**config.mk**
```make
export PLATFORM = asap7
export DESIGN_NAME = bios_program_loader
export DESIGN_NICKNAME = d
export VERILOG_FILES = /design/src/rtl/bios_program_loader.sv
export SDC_FILE = /design/constraint.sdc
export NUM_CORES = 1
export LEC_CHECK = 0
export BUFFER_PORTS_ARGS = -buffer_cell BUFx2_ASAP7_75t_R
export CELL_PAD_IN_SITES_DETAIL_PLACEMENT = 2
export CELL_PAD_IN_SITES_GLOBAL_PLACEMENT = 2
export CORE_MARGIN = 1
export CORE_UTILIZATION = 28
export CORNER = TC
export CTS_BUF_LIST = BUFx16f_ASAP7_75t_R
export DETAILED_ROUTE_END_ITERATION = 6
export PLACE_DENSITY_LB_ADDON = 0.3
export SYNTH_ARGS = -nofsm -noshare
export SYNTH_HDL_FRONTEND = slang
export SYNTH_SLANG_ARGS = --single-unit
```
**constraint.sdc**
```tcl
# times in ps, capacitances in fF
create_clock -name clock -period 450 [get_ports clock]
set_input_delay 22.5 -clock clock [delete_from_list [all_inputs] [get_ports clock]]
set_output_delay 22.5 -clock clock [all_outputs]
set_load 5 [all_outputs]
```
**src/rtl/bios_program_loader.sv**
```systemverilog
// Boot-time copier: pulls a block of words from the disk controller into instruction memory
// starting at address 0, then optionally pulses FLAG_biosim to hand fetch over to instruction memory.
//   state | meaning
//   IDLE  | waiting for start
//   REQ   | disk read request outstanding for word idx
//   WRITE | writing the captured word to IM[idx]
//   DONE  | one-cycle completion (done, optional FLAG_biosim)
module bios_program_loader #(
    parameter int ADDR_WIDTH      = 10,
    parameter int DISK_ADDR_WIDTH = 16
) (
    input  logic                       clock,
    input  logic                       reset,
    input  logic                       start,
    input  logic                       auto_switch,
    input  logic [DISK_ADDR_WIDTH-1:0] src_base,
    input  logic [ADDR_WIDTH:0]        word_count,
    output logic                       disk_req,
    output logic [DISK_ADDR_WIDTH-1:0] disk_addr,
    input  logic                       disk_ack,
    input  logic [31:0]                disk_data,
    output logic                       im_we,
    output logic [ADDR_WIDTH-1:0]      im_addr,
    output logic [31:0]                im_wdata,
    output logic                       busy,
    output logic                       done,
    output logic                       FLAG_biosim
);

    typedef enum logic [1:0] {IDLE, REQ, WRITE, DONE} state_t;

    localparam logic [ADDR_WIDTH:0] MAX_COUNT = {1'b1, {ADDR_WIDTH{1'b0}}};

    state_t                     state;
    logic [ADDR_WIDTH:0]        idx;
    logic [ADDR_WIDTH:0]        count_q;
    logic [DISK_ADDR_WIDTH-1:0] src_q;
    logic                       auto_q;
    logic [ADDR_WIDTH:0]        clamped_count;
    logic [ADDR_WIDTH:0]        idx_next;

    // The clamp guarantees idx never wraps and overwrites low memory a second time.
    always_comb begin
        clamped_count = word_count;
        if (word_count > MAX_COUNT) begin
            clamped_count = MAX_COUNT;
        end
    end

    assign idx_next = idx + (ADDR_WIDTH+1)'(1);

    always_ff @(posedge clock) begin
        if (reset) begin
            state       <= IDLE;
            idx         <= '0;
            count_q     <= '0;
            src_q       <= '0;
            auto_q      <= 1'b0;
            disk_req    <= 1'b0;
            disk_addr   <= '0;
            im_we       <= 1'b0;
            im_addr     <= '0;
            im_wdata    <= '0;
            busy        <= 1'b0;
            done        <= 1'b0;
            FLAG_biosim <= 1'b0;
        end else begin
            case (state)
                IDLE: begin
                    if (start) begin
                        src_q   <= src_base;
                        count_q <= clamped_count;
                        auto_q  <= auto_switch;
                        idx     <= '0;
                        busy    <= 1'b1;
                        if (clamped_count == '0) begin
                            state <= DONE;
                            done  <= 1'b1;
                        end else begin
                            state     <= REQ;
                            disk_req  <= 1'b1;
                            disk_addr <= src_base;
                        end
                    end
                end
                REQ: begin
                    if (disk_ack) begin
                        state    <= WRITE;
                        disk_req <= 1'b0;
                        im_we    <= 1'b1;
                        im_addr  <= idx[ADDR_WIDTH-1:0];
                        im_wdata <= disk_data;
                    end
                end
                WRITE: begin
                    im_we <= 1'b0;
                    if (idx_next == count_q) begin
                        state       <= DONE;
                        done        <= 1'b1;
                        FLAG_biosim <= auto_q;
                    end else begin
                        state     <= REQ;
                        idx       <= idx_next;
                        disk_req  <= 1'b1;
                        disk_addr <= src_q + DISK_ADDR_WIDTH'(idx_next);
                    end
                end
                DONE: begin
                    state       <= IDLE;
                    done        <= 1'b0;
                    FLAG_biosim <= 1'b0;
                    busy        <= 1'b0;
                end
                default: begin
                    state <= IDLE;
                end
            endcase
        end
    end

endmodule

```
**asap7_excerpts/config.mk**
```make
# Some lines of asap7/config.mk
# A value set with ?= is a default, which the design's own settings replace.
export DONT_USE_CELLS          = *x1p*_ASAP7* *xp*_ASAP7*
export DONT_USE_CELLS          += SDF* ICG*
export IO_PLACER_H             ?= M4
export IO_PLACER_V             ?= M5
export PLACE_DENSITY ?= 0.60
export MIN_ROUTING_LAYER       ?= M2
export MIN_CLK_ROUTING_LAYER   ?= M4
export MAX_ROUTING_LAYER       ?= M7
```
**asap7_excerpts/tech.lef**
```lef
# Some lines of asap7/lef/asap7_tech_1x_201209.lef
LAYER M2
  TYPE ROUTING ;
  DIRECTION HORIZONTAL ;
  WIDTH 0.018 ;
  PITCH 0.045 0.036 ;
END M2
LAYER M3
  TYPE ROUTING ;
  DIRECTION VERTICAL ;
  PITCH 0.036 ;
  WIDTH 0.018 ;
END M3
LAYER M4
  TYPE ROUTING ;
  DIRECTION HORIZONTAL ;
  PITCH 0.048 ;
  WIDTH 0.024 ;
END M4
LAYER M5
  TYPE ROUTING ;
  DIRECTION VERTICAL ;
  PITCH 0.048 ;
  WIDTH 0.024 ;
END M5
LAYER M6
  TYPE ROUTING ;
  DIRECTION HORIZONTAL ;
  PITCH 0.064 ;
  WIDTH 0.032 ;
END M6
LAYER M7
  TYPE ROUTING ;
  DIRECTION VERTICAL ;
  PITCH 0.064 ;
  WIDTH 0.032 ;
  TYPE ROUTING ;
  DIRECTION VERTICAL ;
END M7
# Some lines of asap7/lef/asap7sc7p5t_28_R_1x_220121a.lef
SITE asap7sc7p5t
  CLASS CORE ;
  SIZE 0.054 BY 0.270 ;
END asap7sc7p5t
```
**asap7_excerpts/setRC.tcl**
```tcl
# Some lines of asap7/setRC.tcl
# kohm/um and fF/um, for estimates until the routed wires are extracted.
set_layer_rc -layer M2 -resistance 4.62311E-02 -capacitance 1.84542E-01
set_layer_rc -layer M3 -resistance 3.63251E-02 -capacitance 1.53955E-01
set_layer_rc -layer M4 -resistance 2.03083E-02 -capacitance 1.89434E-01
set_layer_rc -layer M5 -resistance 1.93005E-02 -capacitance 1.71593E-01
set_layer_rc -layer M6 -resistance 1.18619E-02 -capacitance 1.76146E-01
set_layer_rc -layer M7 -resistance 1.25311E-02 -capacitance 1.47030E-01
set_wire_rc -signal -resistance 3.23151E-02 -capacitance 1.73323E-01
set_wire_rc -clock -resistance 5.13971E-02 -capacitance 1.44549E-01
```
**asap7_excerpts/cells.lib**
```liberty
/* Excerpt of the cell library that the flow read, with its values unchanged. It holds, for a
   selection of cell families, the type with the most total area after synthesis of run 1. Some
   cells of the worst setup path after synthesis of run 1 are included. Delay tables are given for
   some arcs of that path, cut to the rows and columns near its slews and loads. Where several
   tables fit an arc's edges, the slowest sets its delay; tables that set no delay on this path are
   left out. The other tables are samples, cut to their first index points. Units and nominal
   conditions, the same in each file, are given once. Everything else is left out. */
/* asap7/lib/NLDM/asap7sc7p5t_AO_RVT_TT_nldm_211120.lib.gz */
library (asap7sc7p5t_AO_RVT_TT_nldm_211120) {
  delay_model : table_lookup;
  capacitive_load_unit (1,ff);
  leakage_power_unit : "1pW";
  time_unit : "1ps";
  voltage_unit : "1V";
  nom_temperature : 25;
  nom_voltage : 0.7;
  operating_conditions (PVT_0P7V_25C) {
    process : 1;
    temperature : 25;
    voltage : 0.7;
  }
  lu_table_template (delay_template_7x7_x1) {
    variable_1 : input_net_transition;
    variable_2 : total_output_net_capacitance;
  }
  cell (AO21x1_ASAP7_75t_R) {
    area : 0.08748;
    pin (Y) {
      direction : output;
      function : "(A1 * A2) + (B)";
      timing () {
        related_pin : "A2";
        timing_sense : positive_unate;
        timing_type : combinational;
        cell_fall (delay_template_7x7_x1) {
          index_1 ("10, 20");
          index_2 ("0.72, 1.44, 2.88, 5.76");
          values ( \
            "20.3209, 23.341, 28.467, 38.1198", \
            "23.3386, 26.3504, 31.5679, 41.2373" \
          );
        }
      }
    }
    pin (A1) {
      direction : input;
      capacitance : 0.556025;
    }
    pin (A2) {
      direction : input;
      capacitance : 0.57002;
    }
    pin (B) {
      direction : input;
      capacitance : 0.570737;
    }
  }
}
/* asap7/lib/NLDM/asap7sc7p5t_OA_RVT_TT_nldm_211120.lib.gz */
library (asap7sc7p5t_OA_RVT_TT_nldm_211120) {
  lu_table_template (delay_template_7x7_x1) {
    variable_1 : input_net_transition;
    variable_2 : total_output_net_capacitance;
  }
  cell (OA211x2_ASAP7_75t_R) {
    area : 0.11664;
    leakage_power () {
      value : 158.446;
    }
    pin (Y) {
      direction : output;
      function : "(A1 * B * C) + (A2 * B * C)";
      timing () {
        related_pin : "B";
        timing_sense : positive_unate;
        timing_type : combinational;
        when : "(A1 * !A2 * C)";
        cell_rise (delay_template_7x7_x1) {
          index_1 ("5, 10, 20");
          index_2 ("1.44, 2.88");
          values ( \
            "26.8818, 31.0281", \
            "28.1596, 32.3016", \
            "30.5514, 34.6914" \
          );
        }
      }
    }
    pin (A1) {
      direction : input;
      capacitance : 0.488092;
    }
    pin (A2) {
      direction : input;
      capacitance : 0.516908;
    }
    pin (B) {
      direction : input;
      capacitance : 0.393812;
    }
    pin (C) {
      direction : input;
      capacitance : 0.404454;
    }
  }
}
/* asap7/lib/NLDM/asap7sc7p5t_SEQ_RVT_TT_nldm_220123.lib */
library (asap7sc7p5t_SEQ_RVT_TT_nldm_220123) {
  lu_table_template (delay_template_7x7) {
    variable_1 : input_net_transition;
    variable_2 : total_output_net_capacitance;
  }
  power_lut_template (passive_power_template_7x1) {
    variable_1 : input_transition_time;
  }
  cell (DFFHQNx1_ASAP7_75t_R) {
    area : 0.2916;
    leakage_power () {
      value : 229.737;
    }
    pin (QN) {
      direction : output;
      function : "IQN";
      timing () {
        related_pin : "CLK";
        timing_sense : non_unate;
        timing_type : rising_edge;
        cell_rise (delay_template_7x7) {
          index_1 ("5, 10, 20");
          index_2 ("0.72, 1.44, 2.88");
          values ( \
            "46.8856, 51.7585, 59.6949", \
            "48.6113, 53.4897, 61.4278", \
            "51.8696, 56.7494, 64.6866" \
          );
        }
      }
    }
    pin (CLK) {
      direction : input;
      capacitance : 0.474736;
      internal_power () {
        when : "(!D * !QN)";
        fall_power (passive_power_template_7x1) {
          index_1 ("5, 10, 20");
          values ( \
            "0.573837, 0.570405, 0.564506" \
          );
        }
      }
    }
    pin (D) {
      direction : input;
      capacitance : 0.558822;
    }
    ff (IQN,IQNN) {
      clocked_on : "CLK";
      next_state : "!D";
    }
  }
}
/* asap7/lib/NLDM/asap7sc7p5t_SIMPLE_RVT_TT_nldm_211120.lib.gz */
library (asap7sc7p5t_SIMPLE_RVT_TT_nldm_211120) {
  lu_table_template (delay_template_7x7_x1) {
    variable_1 : input_net_transition;
    variable_2 : total_output_net_capacitance;
  }
  cell (FAx1_ASAP7_75t_R) {
    area : 0.20412;
    pin (CON) {
      direction : output;
      function : "(!A * !B) + (!A * !CI) + (!B * !CI)";
      timing () {
        related_pin : "CI";
        timing_sense : negative_unate;
        timing_type : combinational;
        when : "(!A * B)";
        cell_rise (delay_template_7x7_x1) {
          index_1 ("5, 10, 20, 40");
          index_2 ("0.72, 1.44, 2.88");
          values ( \
            "18.5292, 24.3588, 35.7799", \
            "20.0723, 25.8776, 37.3081", \
            "23.0903, 28.9828, 40.3977", \
            "29.4827, 35.5839, 47.0042" \
          );
        }
      }
    }
    pin (SN) {
      direction : output;
      function : "(A * B * !CI) + (A * !B * CI) + (!A * B * CI) + (!A * !B * !CI)";
    }
    pin (A) {
      direction : input;
      capacitance : 1.82696;
    }
    pin (B) {
      direction : input;
      capacitance : 1.99671;
    }
    pin (CI) {
      direction : input;
      capacitance : 1.49446;
    }
  }
  cell (OR2x2_ASAP7_75t_R) {
    area : 0.08748;
    pin (Y) {
      direction : output;
      function : "(A) + (B)";
      timing () {
        related_pin : "A";
        timing_sense : positive_unate;
        timing_type : combinational;
        cell_fall (delay_template_7x7_x1) {
          index_1 ("20, 40");
          index_2 ("1.44, 2.88, 5.76");
          values ( \
            "27.2694, 30.695, 36.3814", \
            "31.9169, 35.3714, 41.1203" \
          );
        }
      }
    }
    pin (A) {
      direction : input;
      capacitance : 0.506717;
    }
    pin (B) {
      direction : input;
      capacitance : 0.520764;
    }
  }
  cell (XNOR2x2_ASAP7_75t_R) {
    area : 0.16038;
    leakage_power () {
      value : 236.537;
    }
    pin (Y) {
      direction : output;
      function : "(A * B) + (!A * !B)";
    }
    pin (A) {
      direction : input;
      capacitance : 0.972655;
    }
    pin (B) {
      direction : input;
      capacitance : 0.940348;
    }
  }
}
```
== Use of the excerpt's cells after synthesis of run 1 ==
Instances and area
  DFFHQNx1: count 104, total area 30.326 sq um
  OA211x2: count 82, total area 9.564 sq um
  XNOR2x2: count 30, total area 4.811 sq um
  OR2x2: count 48, total area 4.199 sq um
  AO21x1: count 26, total area 2.274 sq um
  FAx1: count 2, total area 0.408 sq um
  types not in the excerpt (39): count 375, total area 33.636 sq um
  all cells: count 667, total area 85.220 sq um

== Worst setup path after synthesis of run 1, arc by arc ==
Ideal clock, no wire load.
Start of the path
  kind: register to register
  clock arrival at the launching flip-flop: 0.0 ps
Arc by arc
  DFFHQNx1: arc CLK->QN, edges rise->rise, input transition 0.0 ps, output load 1.22 fF, arc delay 48.6 ps
  BUFx3: arc A->Y, edges rise->rise, input transition 22.7 ps, output load 7.18 fF, arc delay 29.6 ps
  INVx1: arc A->Y, edges rise->fall, input transition 25.2 ps, output load 3.43 fF, arc delay 21.9 ps
  OR2x2: arc A->Y, edges fall->fall, input transition 27.6 ps, output load 1.96 fF, arc delay 30.3 ps
  FAx1: arc CI->CON, edges fall->rise, input transition 13.4 ps, output load 0.62 fF, arc delay 20.3 ps
  INVx1: arc A->Y, edges rise->fall, input transition 35.7 ps, output load 2.56 fF, arc delay 21.8 ps
  FAx1: arc CI->CON, edges fall->rise, input transition 24.9 ps, output load 1.59 fF, arc delay 31.8 ps
  INVx1: arc A->Y, edges rise->fall, input transition 50.4 ps, output load 1.05 fF, arc delay 16.6 ps
  OR2x2: arc B->Y, edges fall->fall, input transition 18.4 ps, output load 0.52 fF, arc delay 24.6 ps
  AO221x1: arc B1->Y, edges fall->fall, input transition 9.0 ps, output load 1.99 fF, arc delay 33.7 ps
  OA211x2: arc A2->Y, edges fall->fall, input transition 20.8 ps, output load 0.90 fF, arc delay 34.6 ps
  AO221x2: arc B2->Y, edges fall->fall, input transition 13.7 ps, output load 2.62 fF, arc delay 39.8 ps
  AO21x1: arc A2->Y, edges fall->fall, input transition 18.7 ps, output load 2.03 fF, arc delay 28.1 ps
  XOR2x2: arc B->Y, edges fall->rise, input transition 18.8 ps, output load 0.57 fF, arc delay 35.0 ps
  AO21x1: arc A2->Y, edges rise->rise, input transition 9.4 ps, output load 0.39 fF, arc delay 16.7 ps
  OA211x2: arc B->Y, edges rise->rise, input transition 8.4 ps, output load 0.56 fF, arc delay 25.2 ps
At the end point
  arrival time: 458.6 ps
  data required time: 429.8 ps
  setup slack: -28.8 ps

==> results of run 1 <==
[worst max-delay path by stage]
| stage | to | startpoint | depth (start not counted) | slack, ps |
|---|---|---|---|---|
| 6_report | disk_addr[12] | idx[0] | 13 | -15 |
| 5_1_grt | disk_addr[12] | idx[0] | 13 | -29 |
| 4_1_cts | disk_addr[12] | idx[0] | 13 | -18 |
| 3_5_place_dp | disk_addr[12] | idx[0] | 13 | -20 |
| 3_3_place_gp | disk_addr[12] | idx[0] | 13 | -8 |
| 2_1_floorplan | disk_addr[12] | idx[0] | 15 | -21 |
[power groups by stage]
| stage | logic (uW) | clock network, uW | registers, uW |
|---|---|---|---|
| 2_1_floorplan | 126 | 0 | 321 |
| 3_3_place_gp | 158 | 0 | 324 |
| 3_5_place_dp | 160 | 0 | 324 |
| 4_1_cts | 163 | 276 | 317 |
| 5_1_grt | 169 | 284 | 317 |
| 6_report | 161 | 272 | 316 |
[layer usage]
| layer | GRT usage, % | vias up | share of wire [%] |
|---|---|---|---|
| M7 | 0 | - | 0 |
| M6 | 0 | 0 | 0 |
| M5 | 1.67 | 0 | 3.2 |
| M4 | 1.96 | 63 | 5.6 |
| M3 | 14.5 | 252 | 48 |
| M2 | 16.5 | 3515 | 44 |
| M1 | - | 2511 | - |
[cells by family after synthesis]
| kind of cell | synth area share (%) |
|---|---|
| xor gates and xnor gates | 7.36 |
| AOI/OAI and AO/OA | 24.3 |
| buffers and inverters | 9.68 |
| DFF | 35.6 |
| and+or+nand+nor | 22.3 |
| adders and majority gates | 0.787 |
[registers in the layout, summed over array words and instances (netlist names)]
signal and cells:
busy 1, FLAG_biosim 1, auto_q 1, disk_req 1, im_wdata 32, state 2
disk_addr 16, im_addr 10, done 1, count_q 11, idx 11, im_we 1
src_q 16
[cell usage after synthesis (2+ instances only)]
master and number:
XOR2x2 8, OR4x1 8, BUFx6f 6, NOR3x1 3, INVx1 86, BUFx4f 2, OA31x2 5, AO22x1 2
OA211x2 82, OR5x1 2, OR3x1 30, OA21x2 33, MAJx2 2, DFFHQNx1 104, AO21x1 26, BUFx3 4
AND4x1 3, AND2x2 18, AO221x1 3, AOI211x1 9, AND3x1 22, OR2x2 48, XNOR2x2 30, OAI21x1 7
FAx1 2, OA33x2 2, BUFx4 2, NAND2x1 42, NOR2x1 24, BUFx2 34, AND5x1 2, AOI21x1 3
[metrics by stage]
stage / setup WS, ps / hold slack, ps / util, % / total power [uW]
floorplan: -21.4 / 41.9 / - / 447
finish: -14.9 / 2.77 / 33.8 / 749
global placement: -8.25 / 58.2 / 32.4 / 482
detailed placement: -20.1 / 58.4 / 32.4 / 485
global route: -28.7 / 1.44 / 33.8 / 770
CTS: -18.3 / 2.34 / 33.8 / 755
[cell type report]
class	instances	share of cell area (%)
multi-input cells	427	46.0
well taps	128	3.67
clock buffers	9	2.84
flip-flops and latches	104	29.8
repair buffers	167	12.7
inverters	87	3.84
clock inverters	7	1.18
[repair_timing]
| action | 4_1_cts | 5_1_grt |
|---|---|---|
| pin swaps | 1 | 0 |
| setup buffers | 2 | 0 |
| resized for setup | 1 | 0 |
| setup endpoints to repair | 20 | 25 |
==> run summary, run 1 <==
status = finished, violations left
failing checks = negative setup slack
DPL Wire Length = 1730 um
DRC = 0
Fin Clk Skew = 4.35 ps
switching part of the total = 29.5%
# clock sinks = 104
top cell type by total area after synthesis = DFFHQNx1
top cell type's share of synthesized area = 35.6%
Seq cells post-synth = 104
M2 Wirelength = 978 um
Routed Antenna Nets = 0
Least-Margin Pin Slew = 232 ps
Pwr Density = 7370 nW/um^2
final setup margin = -14.9 ps
Syn-to-layout area delta = 19.3%
number of cell rows = 64
setup violators final = 6
H-tree levels = 3
cell area after synthesis = 85.2 um^2
setup_tns = -40.8 ps
Pre-Repair DR Iteration Count = 2
dpl cells = 911
Crit path max-delay family = compound AO/OA/AOI/OAI gates
required time worst endpoint = 486 ps
# fillers = 1689
sequential share of the synthesized area = 35.6%
via count = 6341
commonest register cell after synthesis = DFFHQNx1
clock slew at reported path FFs = 16 ps
Critical Path Start Type = flip-flop
global-route wire length before repair = 3460 um
hold path cells = 2
largest net degree at the start of global routing = 54
Comb pwr share = 21.5%
Hold-fix buffers, CTS = 0
CP Data Arrival Time = 501 ps
Buf/Inv on CP = 2
worst setup path class = reg -> reg
nets@finish = 862
Leak = 0.0981 uW
Reg power frac = 42.2%
Routed wire per std cell = 2.41 um
Post-Syn Instances = 667
Cell Int Power = 528 uW
warnings from Yosys = 1
TritonCTS buffer count = 9
RePlAce Congestion = 0.545
Die Height = 19.4 um
commonest non-fill, non-tap cell in the layout = BUFx2
Core Area = 300 um^2
RR Endpoint = disk_addr[12]
Clock Tree Root = BUFx16f
hold wc startpoint = disk_data[16]
die span in x = 19.4 um
Synth area leaders = DFFHQNx1 (36%), OA211x2 (11%), XNOR2x2 (5.6%), OR2x2 (4.9%), INVx1 (4.4%)
CTS tree = done
Net Sw Power = 221 uW
CP max stage delay = 66 ps
vias in the first global route = 6305
FF+latch area = 30.3 um^2
Diodes inserted = 0
Initial DRC Count = 140
R2R Path Start = idx[0]
Total GRT Usage = 7.16%
most frequent cells in the layout = BUFx2 (126), DFFHQNx1 (104), INVx1 (84)
M3 WL = 1070 um
worst hold path type = in -> reg
cells on worst reg2reg path = 13
share of post-route cells with drive strength above 1 = 52.7%
# port buffers = 126
max-slew violation count = 0
relative slew slack = 27.4%
ys async rst share = 0%
crit path time final = 465 ps
footprint of the multi-input gates = 46.7 um^2
syn_nets = 733
Layout Cells excl Fill = 929
vias per cell = 6.83
RSZ-0062 raised after global routing = yes
Max Clk Rate = 2150 MHz
flop-to-flop setup slack = -15 ps
design area = 102 um^2
crit-path cells = BUFx3 > OA21x2 > OR2x2 > FAx1 > INVx1 > OR2x2 > AO221x1 > OA211x2 > AO221x2 > AO21x1 > XOR2x2 > AO21x1 > OA211x2
crit-path max FO = 9
Mean Syn Cell Area = 0.128 um^2
# IOs = 127
slowest CP cell = DFFHQNx1
die footprint = 378 um^2
final wirelength = 2240 um
Worst VDD drop = 2830 uV
Hold Fails Final Rpt = 0
nature of the critical path endpoint = flip-flop
Synth cell types = 45
initial core utilization = 28.4%
Final Cycle Share = 103%
CTS max path bufs = 2
Clock Latency Late Sink = 50 ps
M4 Wirelength = 125 um
worst hold endpoint = im_wdata[16]
Max Cap Violations = 0
Clk pwr share = 36.3%
GRT overflow = 0
Post-DP Area = 97.3 um^2
(Power assumes the default switching activity.)
==> inputs of run 2 (changes only) <==
--- a/config.mk
+++ b/config.mk
@@ -5,6 +5,7 @@
 export SDC_FILE = /design/constraint.sdc
 export NUM_CORES = 1
 export LEC_CHECK = 0
+export ABC_AREA = 1
 export BUFFER_PORTS_ARGS = -buffer_cell BUFx2_ASAP7_75t_R
 export CELL_PAD_IN_SITES_DETAIL_PLACEMENT = 2
 export CELL_PAD_IN_SITES_GLOBAL_PLACEMENT = 2
==> run summary, run 2 <==
status = finished, final reports clean
Synth area leaders = DFFHQNx1 (35%), OA21x2 (13%), INVx1 (6.9%), AOI21x1 (6.2%), NAND2x1 (5.7%)
most frequent cell after synthesis = INVx1
worst hold path type = in -> reg
Clock Tree Root = BUFx16f
Largest register FFs = 32 (unchanged)
final wirelength = 2230 um (-0.40%)
Pwr Density = 8490 nW/um^2 (+15%)
vias per cell = 6.31 (-7.5%)
M4 Wirelength = 118 um (-5.6%)
hold wc startpoint = src_base[5]
switching part of the total = 33.5% (+4.1 points)
DRC = 0 (unchanged)
die span in x = 19.6 um (+0.80%)
max-slew violation count = 0 (unchanged)
required time worst endpoint = 483 ps (-4 ps)
cell area after synthesis = 86.8 um^2 (+1.8%)
RePlAce Congestion = 0.555 (+2.0%)
die footprint = 384 um^2 (+1.6%)
Seq cells post-synth = 104 (unchanged)
setup violators final = 0 (-6)
Least-Margin Pin Slew = 161 ps (-71.1 ps)
Total GRT Usage = 7.12% (-0.041 points)
RSZ-0062 raised after global routing = no
GRT overflow = 0 (unchanged)
setup_tns = 0 ps (+40.8 ps)
RR Endpoint = disk_addr[8]
# port buffers = 126 (unchanged)
syn_nets = 786 (+7.2%)
CTS max path bufs = 2 (unchanged)
Cell Int Power = 599 uW (+13%)
Max Clk Rate = 2320 MHz (+8.0%)
crit-path max FO = 24 (+15)
hold path cells = 2 (unchanged)
top cell type by total area after synthesis = DFFHQNx1
Place WS = 9.26 ps (+29.4 ps)
cells on worst reg2reg path = 13 (unchanged)
Syn-to-layout area delta = 22.4%
FF+latch area = 30.4 um^2 (+0.14%)
Synth cell types = 28 (-38%)
Net Sw Power = 302 uW (+37%)
Routed wire per std cell = 2.20 um (-8.8%)
H-tree levels = 3 (unchanged)
ys async rst share = 0% (unchanged)
CP Data Arrival Time = 463 ps (-38 ps)
crit path time final = 430 ps (-34.6 ps)
R2R Path Start = idx[1]
M2 Wirelength = 1060 um (+8.5%)
Final Power = 901 uW (+20%)
commonest non-fill, non-tap cell in the layout = BUFx2
M3 WL = 1000 um (-5.8%)
TritonCTS buffer count = 9 (unchanged)
Comb pwr share = 30.3% (+8.8 points)
Routed Antenna Nets = 0 (unchanged)
footprint of the multi-input gates = 47.6 um^2 (+1.8%)
# IOs = 127 (unchanged)
Hold Fails Final Rpt = 0 (unchanged)
top cell type's share of synthesized area = 35.0% (-0.63 points)
warnings from Yosys = 1 (unchanged)
Leak = 0.0943 uW (-3.9%)
post-layout util = 35.0% (+1.2 points)
Initial DRC Count = 75 (-46%)
DR top layer = M5
Clk pwr share = 31.9% (-4.4 points)
Commonest cells post-synth = INVx1 (136), OA21x2 (112), DFFHQNx1 (104)
Mean Syn Cell Area = 0.120 um^2 (-5.7%)
Critical Path Start Type = flip-flop
vias in the first global route = 6425 (+1.9%)
Final Cycle Share = 95.6% (-7.7 points)
commonest register cell after synthesis = DFFHQNx1
clock slew at reported path FFs = 14 ps (about the same)
nature of the critical path endpoint = flip-flop
sequential share of the synthesized area = 35.0% (-0.63 points)
Worst VDD drop = 2840 uV (+0.26%)
largest registers = im_wdata x32, disk_addr x16, src_q x16
Largest Register = im_wdata
relative slew slack = 49.6% (+22 points)
# clock sinks = 104 (unchanged)
global-route wire length before repair = 3420 um (-1.0%)
worst setup path class = reg -> reg
Pre-Repair DR Iteration Count = 3 (+1)
number of cell rows = 64 (unchanged)
Reg power frac = 37.8% (-4.4 points)
Final Hold Slack = 1.88 ps (-0.894 ps)
worst hold endpoint = src_q[5]
Max Cap Violations = 0 (unchanged)
initial core utilization = 28.6% (+0.24 points)
Clock Latency Late Sink = 52 ps (about the same)
# fillers = 1842 (+9.1%)
Post-Syn Instances = 720 (+7.9%)
CTS tree = done
Die Height = 19.6 um (+0.80%)
DPL Wire Length = 1660 um (-3.9%)
share of post-route cells with drive strength above 1 = 43.6% (-9.1 points)
final setup margin = 19.7 ps (+34.6 ps)
Diodes inserted = 0 (unchanged)
Fin Clk Skew = 5.20 ps (+0.844 ps)
Core Area = 303 um^2 (+0.93%)
most frequent cells in the layout = BUFx2 (171), INVx1 (134), OA21x2 (112)
largest net degree at the start of global routing = 45 (-17%)
via count = 6406 (+1.0%)
nets@finish = 948 (+10%)
flop-to-flop setup slack = 20 ps (+35 ps)
==> run 2: changes by cell type after synthesis, moves of 13 or more <==
cell	delta
NAND2x1	+15
OA21x2	+79
OAI21x1	+26
OA211x2	-77
INVx1	+50
AOI21x1	+43
OR2x2	-46
NOR2x1	+21
OR3x1	-27
XNOR2x2	-27
XOR2x2	+13
==> run 2: routing by layer <==
| layer | global-route usage, % | up-vias |
|---|---|---|
| M1 | - | 2605 |
| M2 | 17.5 | 3542 |
| M3 | 13.8 | 216 |
| M4 | 1.89 | 43 |
| M5 | 1.47 | 0 |
| M6 | 0 | 0 |
| M7 | 0 | - |
==> run 2: through the flow <==
stage,instances,instance area [um^2]
floorplan,720,86.8
global placement,954,98.4
detailed placement,954,98.4
CTS,1015,106
global route,1015,106
finish,1015,106
==> run 2: logic make-up (layout without fill, tap and decap cells) <==
| family | after synthesis | after routing | share of synthesized area (%) |
|---|---|---|---|
| compound gates | 244 | 244 | 30.1 |
| buf+inv | 174 | 341 | 10.3 |
| simple gates | 171 | 171 | 19.6 |
| flops | 104 | 104 | 35.0 |
| xor+xnor | 24 | 24 | 4.44 |
| fa+ha+maj | 3 | 3 | 0.622 |
==> run 2: how the worst max path moves through the flow <==
stage | start | end | slack (ps) | cells past startpoint
3_5_place_dp | idx[1] | disk_addr[12] | 9 | 12
5_1_grt | idx[1] | disk_addr[8] | 4 | 13
6_report | idx[1] | disk_addr[8] | 20 | 13
3_3_place_gp | idx[1] | disk_addr[12] | 19 | 12
2_1_floorplan | idx[1] | disk_addr[10] | 37 | 13
4_1_cts | idx[1] | disk_addr[8] | 15 | 13
==> run 2: worst max-delay path, stage by stage, from the launching register on <==
cell	delay, ps
DFFHQNx2	76
NOR2x2	31
NAND2x2	25
NOR2x2	19
AOI21x1	25
NOR2x2	22
XOR2x2	41
NOR3x2	18
AOI21x1	22
OAI21x1	16
BUFx6f	30
INVx4	32
OAI21x1	19
AOI21x1	14
==> run 2: what timing repair did <==
action | CTS | global route
resized for setup | 0 | 5
endpoints found under the setup margin | 0 | 3
hold endpoints to repair | 47 | 0
hold buffers | 45 | 0
setup buffers | 0 | 0
==> run 2: area by class of cell <==
cell class | count | share of cell area (%)
multi-input combinational | 442 | 44.8
clock buffer | 10 | 3.02
clock inverter | 6 | 1.04
tap | 128 | 3.52
inverter | 140 | 5.88
sequential | 104 | 28.6
timing repair buffer | 185 | 13.1
==> run 2: power groups by stage <==
stage | combinational [uW] | sequential [uW] | clock (uW)
floorplan | 218 | 345 | 0
global placement | 268 | 348 | 0
detailed placement | 268 | 348 | 0
CTS | 276 | 340 | 292
global route | 288 | 342 | 301
finish | 273 | 341 | 287
==> inputs of run 3 (changes only) <==
--- a/config.mk
+++ b/config.mk
@@ -15,6 +15,7 @@
 export CTS_BUF_LIST = BUFx16f_ASAP7_75t_R
 export DETAILED_ROUTE_END_ITERATION = 6
 export PLACE_DENSITY_LB_ADDON = 0.3
+export REMOVE_ABC_BUFFERS = 1
 export SYNTH_ARGS = -nofsm -noshare
 export SYNTH_HDL_FRONTEND = slang
 export SYNTH_SLANG_ARGS = --single-unit
==> run summary, run 3 (same netlist as run 2, synthesis figures left out) <==
status = finished, final reports clean
Worst VDD drop = 3050 uV (+7.6%)
Pre-Repair DR Iteration Count = 3 (unchanged)
largest registers = im_wdata x32, disk_addr x16, src_q x16
initial core utilization = 28.6% (unchanged)
Leak = 0.0942 uW (-0.14%)
critical path's most frequent cell = AOI21x1
Buf/Inv on CP = 1 (-1)
Clk pwr share = 31.6% (-0.3 points)
# IOs = 127 (unchanged)
crit-path cells = NOR2x2 > NAND2x2 > NOR2x2 > AOI21x1 > NOR2x2 > XOR2x2 > NOR3x2 > AOI21x1 > OAI21x1 > BUFx6f > AOI21x1 > OAI21x1 > AOI21x1
Pwr Density = 8460 nW/um^2 (-0.28%)
setup_tns = 0 ps (unchanged)
worst setup path class = reg -> reg
crit path time final = 423 ps (-6.90 ps)
largest net degree at the start of global routing = 55 (+22%)
Fin Clk Skew = 5.84 ps (+0.646 ps)
die span in x = 19.6 um (unchanged)
GRT overflow = 0 (unchanged)
TritonCTS buffer count = 9 (unchanged)
H-tree levels = 3 (unchanged)
Hold Fails Final Rpt = 0 (unchanged)
Die Height = 19.6 um (unchanged)
Clock Tree Root = BUFx16f
commonest non-fill, non-tap cell in the layout = BUFx2
Critical Path Start Type = flip-flop
Routed wire per std cell = 2.12 um (-3.6%)
# clock sinks = 104 (unchanged)
via count = 6407 (+0.016%)
clock slew at reported path FFs = 16 ps (+2 ps)
share of post-route cells with drive strength above 1 = 43.2% (-0.44 points)
Largest register FFs = 32 (unchanged)
CP max stage delay = 78 ps (about the same)
CTS tree = done
CP Data Arrival Time = 456 ps (-7 ps)
Routed Antenna Nets = 0 (unchanged)
DPL Wire Length = 1580 um (-5.0%)
Diodes inserted = 0 (unchanged)
Reg power frac = 38.0% (+0.2 points)
Clock Latency Late Sink = 51 ps (about the same)
final wirelength = 2160 um (-3.4%)
Net Sw Power = 287 uW (-5.1%)
Core Area = 303 um^2 (unchanged)
Max Cap Violations = 0 (unchanged)
nets@finish = 951 (+0.32%)
global-route wire length before repair = 3390 um (-0.82%)
required time worst endpoint = 482 ps (about the same)
Syn-to-layout area delta = 21.9%
Cell Int Power = 608 uW (+1.6%)
Comb pwr share = 30.4% (about the same)
setup violators final = 0 (unchanged)
DRC = 0 (unchanged)
# port buffers = 126 (unchanged)
max-slew violation count = 0 (unchanged)
Least-Margin Pin Slew = 142 ps (-18.9 ps)
die footprint = 384 um^2 (unchanged)
slowest CP cell = DFFHQNx1
worst hold path type = in -> reg
post-layout util = 34.9% (-0.14 points)
Crit path max-delay family = simple AND/OR/NAND/NOR gates
most frequent cells in the layout = BUFx2 (173), INVx1 (136), OA21x2 (112)
CTS max path bufs = 2 (unchanged)
vias in the first global route = 6320 (-1.6%)
Total GRT Usage = 6.94% (-0.18 points)
Largest Register = im_wdata
switching part of the total = 32.0% (-1.5 points)
nature of the critical path endpoint = flip-flop
flop-to-flop setup slack = 27 ps (+7 ps)
RSZ-0062 raised after global routing = no
Final Cycle Share = 94.1% (-1.5 points)
Max Clk Rate = 2360 MHz (+1.6%)
Initial DRC Count = 73 (-2.7%)
relative slew slack = 55.5% (+5.9 points)
RePlAce Congestion = 0.537 (-3.4%)
crit-path max FO = 24 (unchanged)
vias per cell = 6.30 (-0.18%)
number of cell rows = 64 (unchanged)
[run 3: cell types whose count changed in the layout (fill, tap and decap cells not counted), sizes merged]
cell,delta
BUF,+4
CKINVDC,-2
[run 3: metrics by stage]
stage	area, um^2	instances	setup WS [ps]	total power (uW)	hold slack, ps
after floorplan	84.1	686	-104	555	17.2
after global placement	98.5	955	23.3	614	49.8
after detailed placement	98.5	955	21.4	615	50.1
after CTS	106	1016	23.1	904	1.43
after global routing	106	1017	7.25	923	2.01
final	106	1017	26.6	895	4.49
[run 3: repair_timing]
| item | CTS | global route |
|---|---|---|
| setup buffers | 0 | 0 |
| hold buffers | 46 | 1 |
| hold endpoints to repair | 48 | 1 |
| gates resized for setup | 0 | 1 |
| endpoints found under the setup margin | 0 | 1 |
[run 3: cell type report]
cell class              count  area, um^2
inverters                 140        6.23
multi-input cells         442        47.5
flip-flops and latches    104        30.3
repair buffers            188        14.1
clock buffers              11        3.53
well taps                 128        3.73
clock inverters             4       0.292
fillers                  1828         198
[run 3: power groups by stage]
stage / Combinational, uW / Sequential, uW / Clock [uW]
final: 272 / 340 / 283
after global routing: 287 / 342 / 295
after CTS: 275 / 341 / 288
after detailed placement: 266 / 348 / 0
after global placement: 266 / 348 / 0
after floorplan: 208 / 347 / 0
[run 3: path summary, 6_finish.rpt]
path,to,cells after the start,start
min,state[0],3,disk_ack
max reg2reg,disk_addr[10],13,idx[0]
max,disk_addr[10],13,idx[0]
min reg2reg,im_addr[6],1,im_addr[6]
[run 3: tightest hold or removal path, stage by stage]
cell     delay (ps)
BUFx2            15
OR3x1            19
AOI21x1          11
[run 3: layer usage]
layer	share of wire [%]	wire (um)	global-route usage, %	vias to the layer above
M7	0	0	0	-
M6	0	0	0	0
M5	2.0	44	1.26	0
M4	4.9	106	1.76	46
M3	45	974	13.6	207
M2	48	1030	17.1	3544
M1	-	-	-	2610
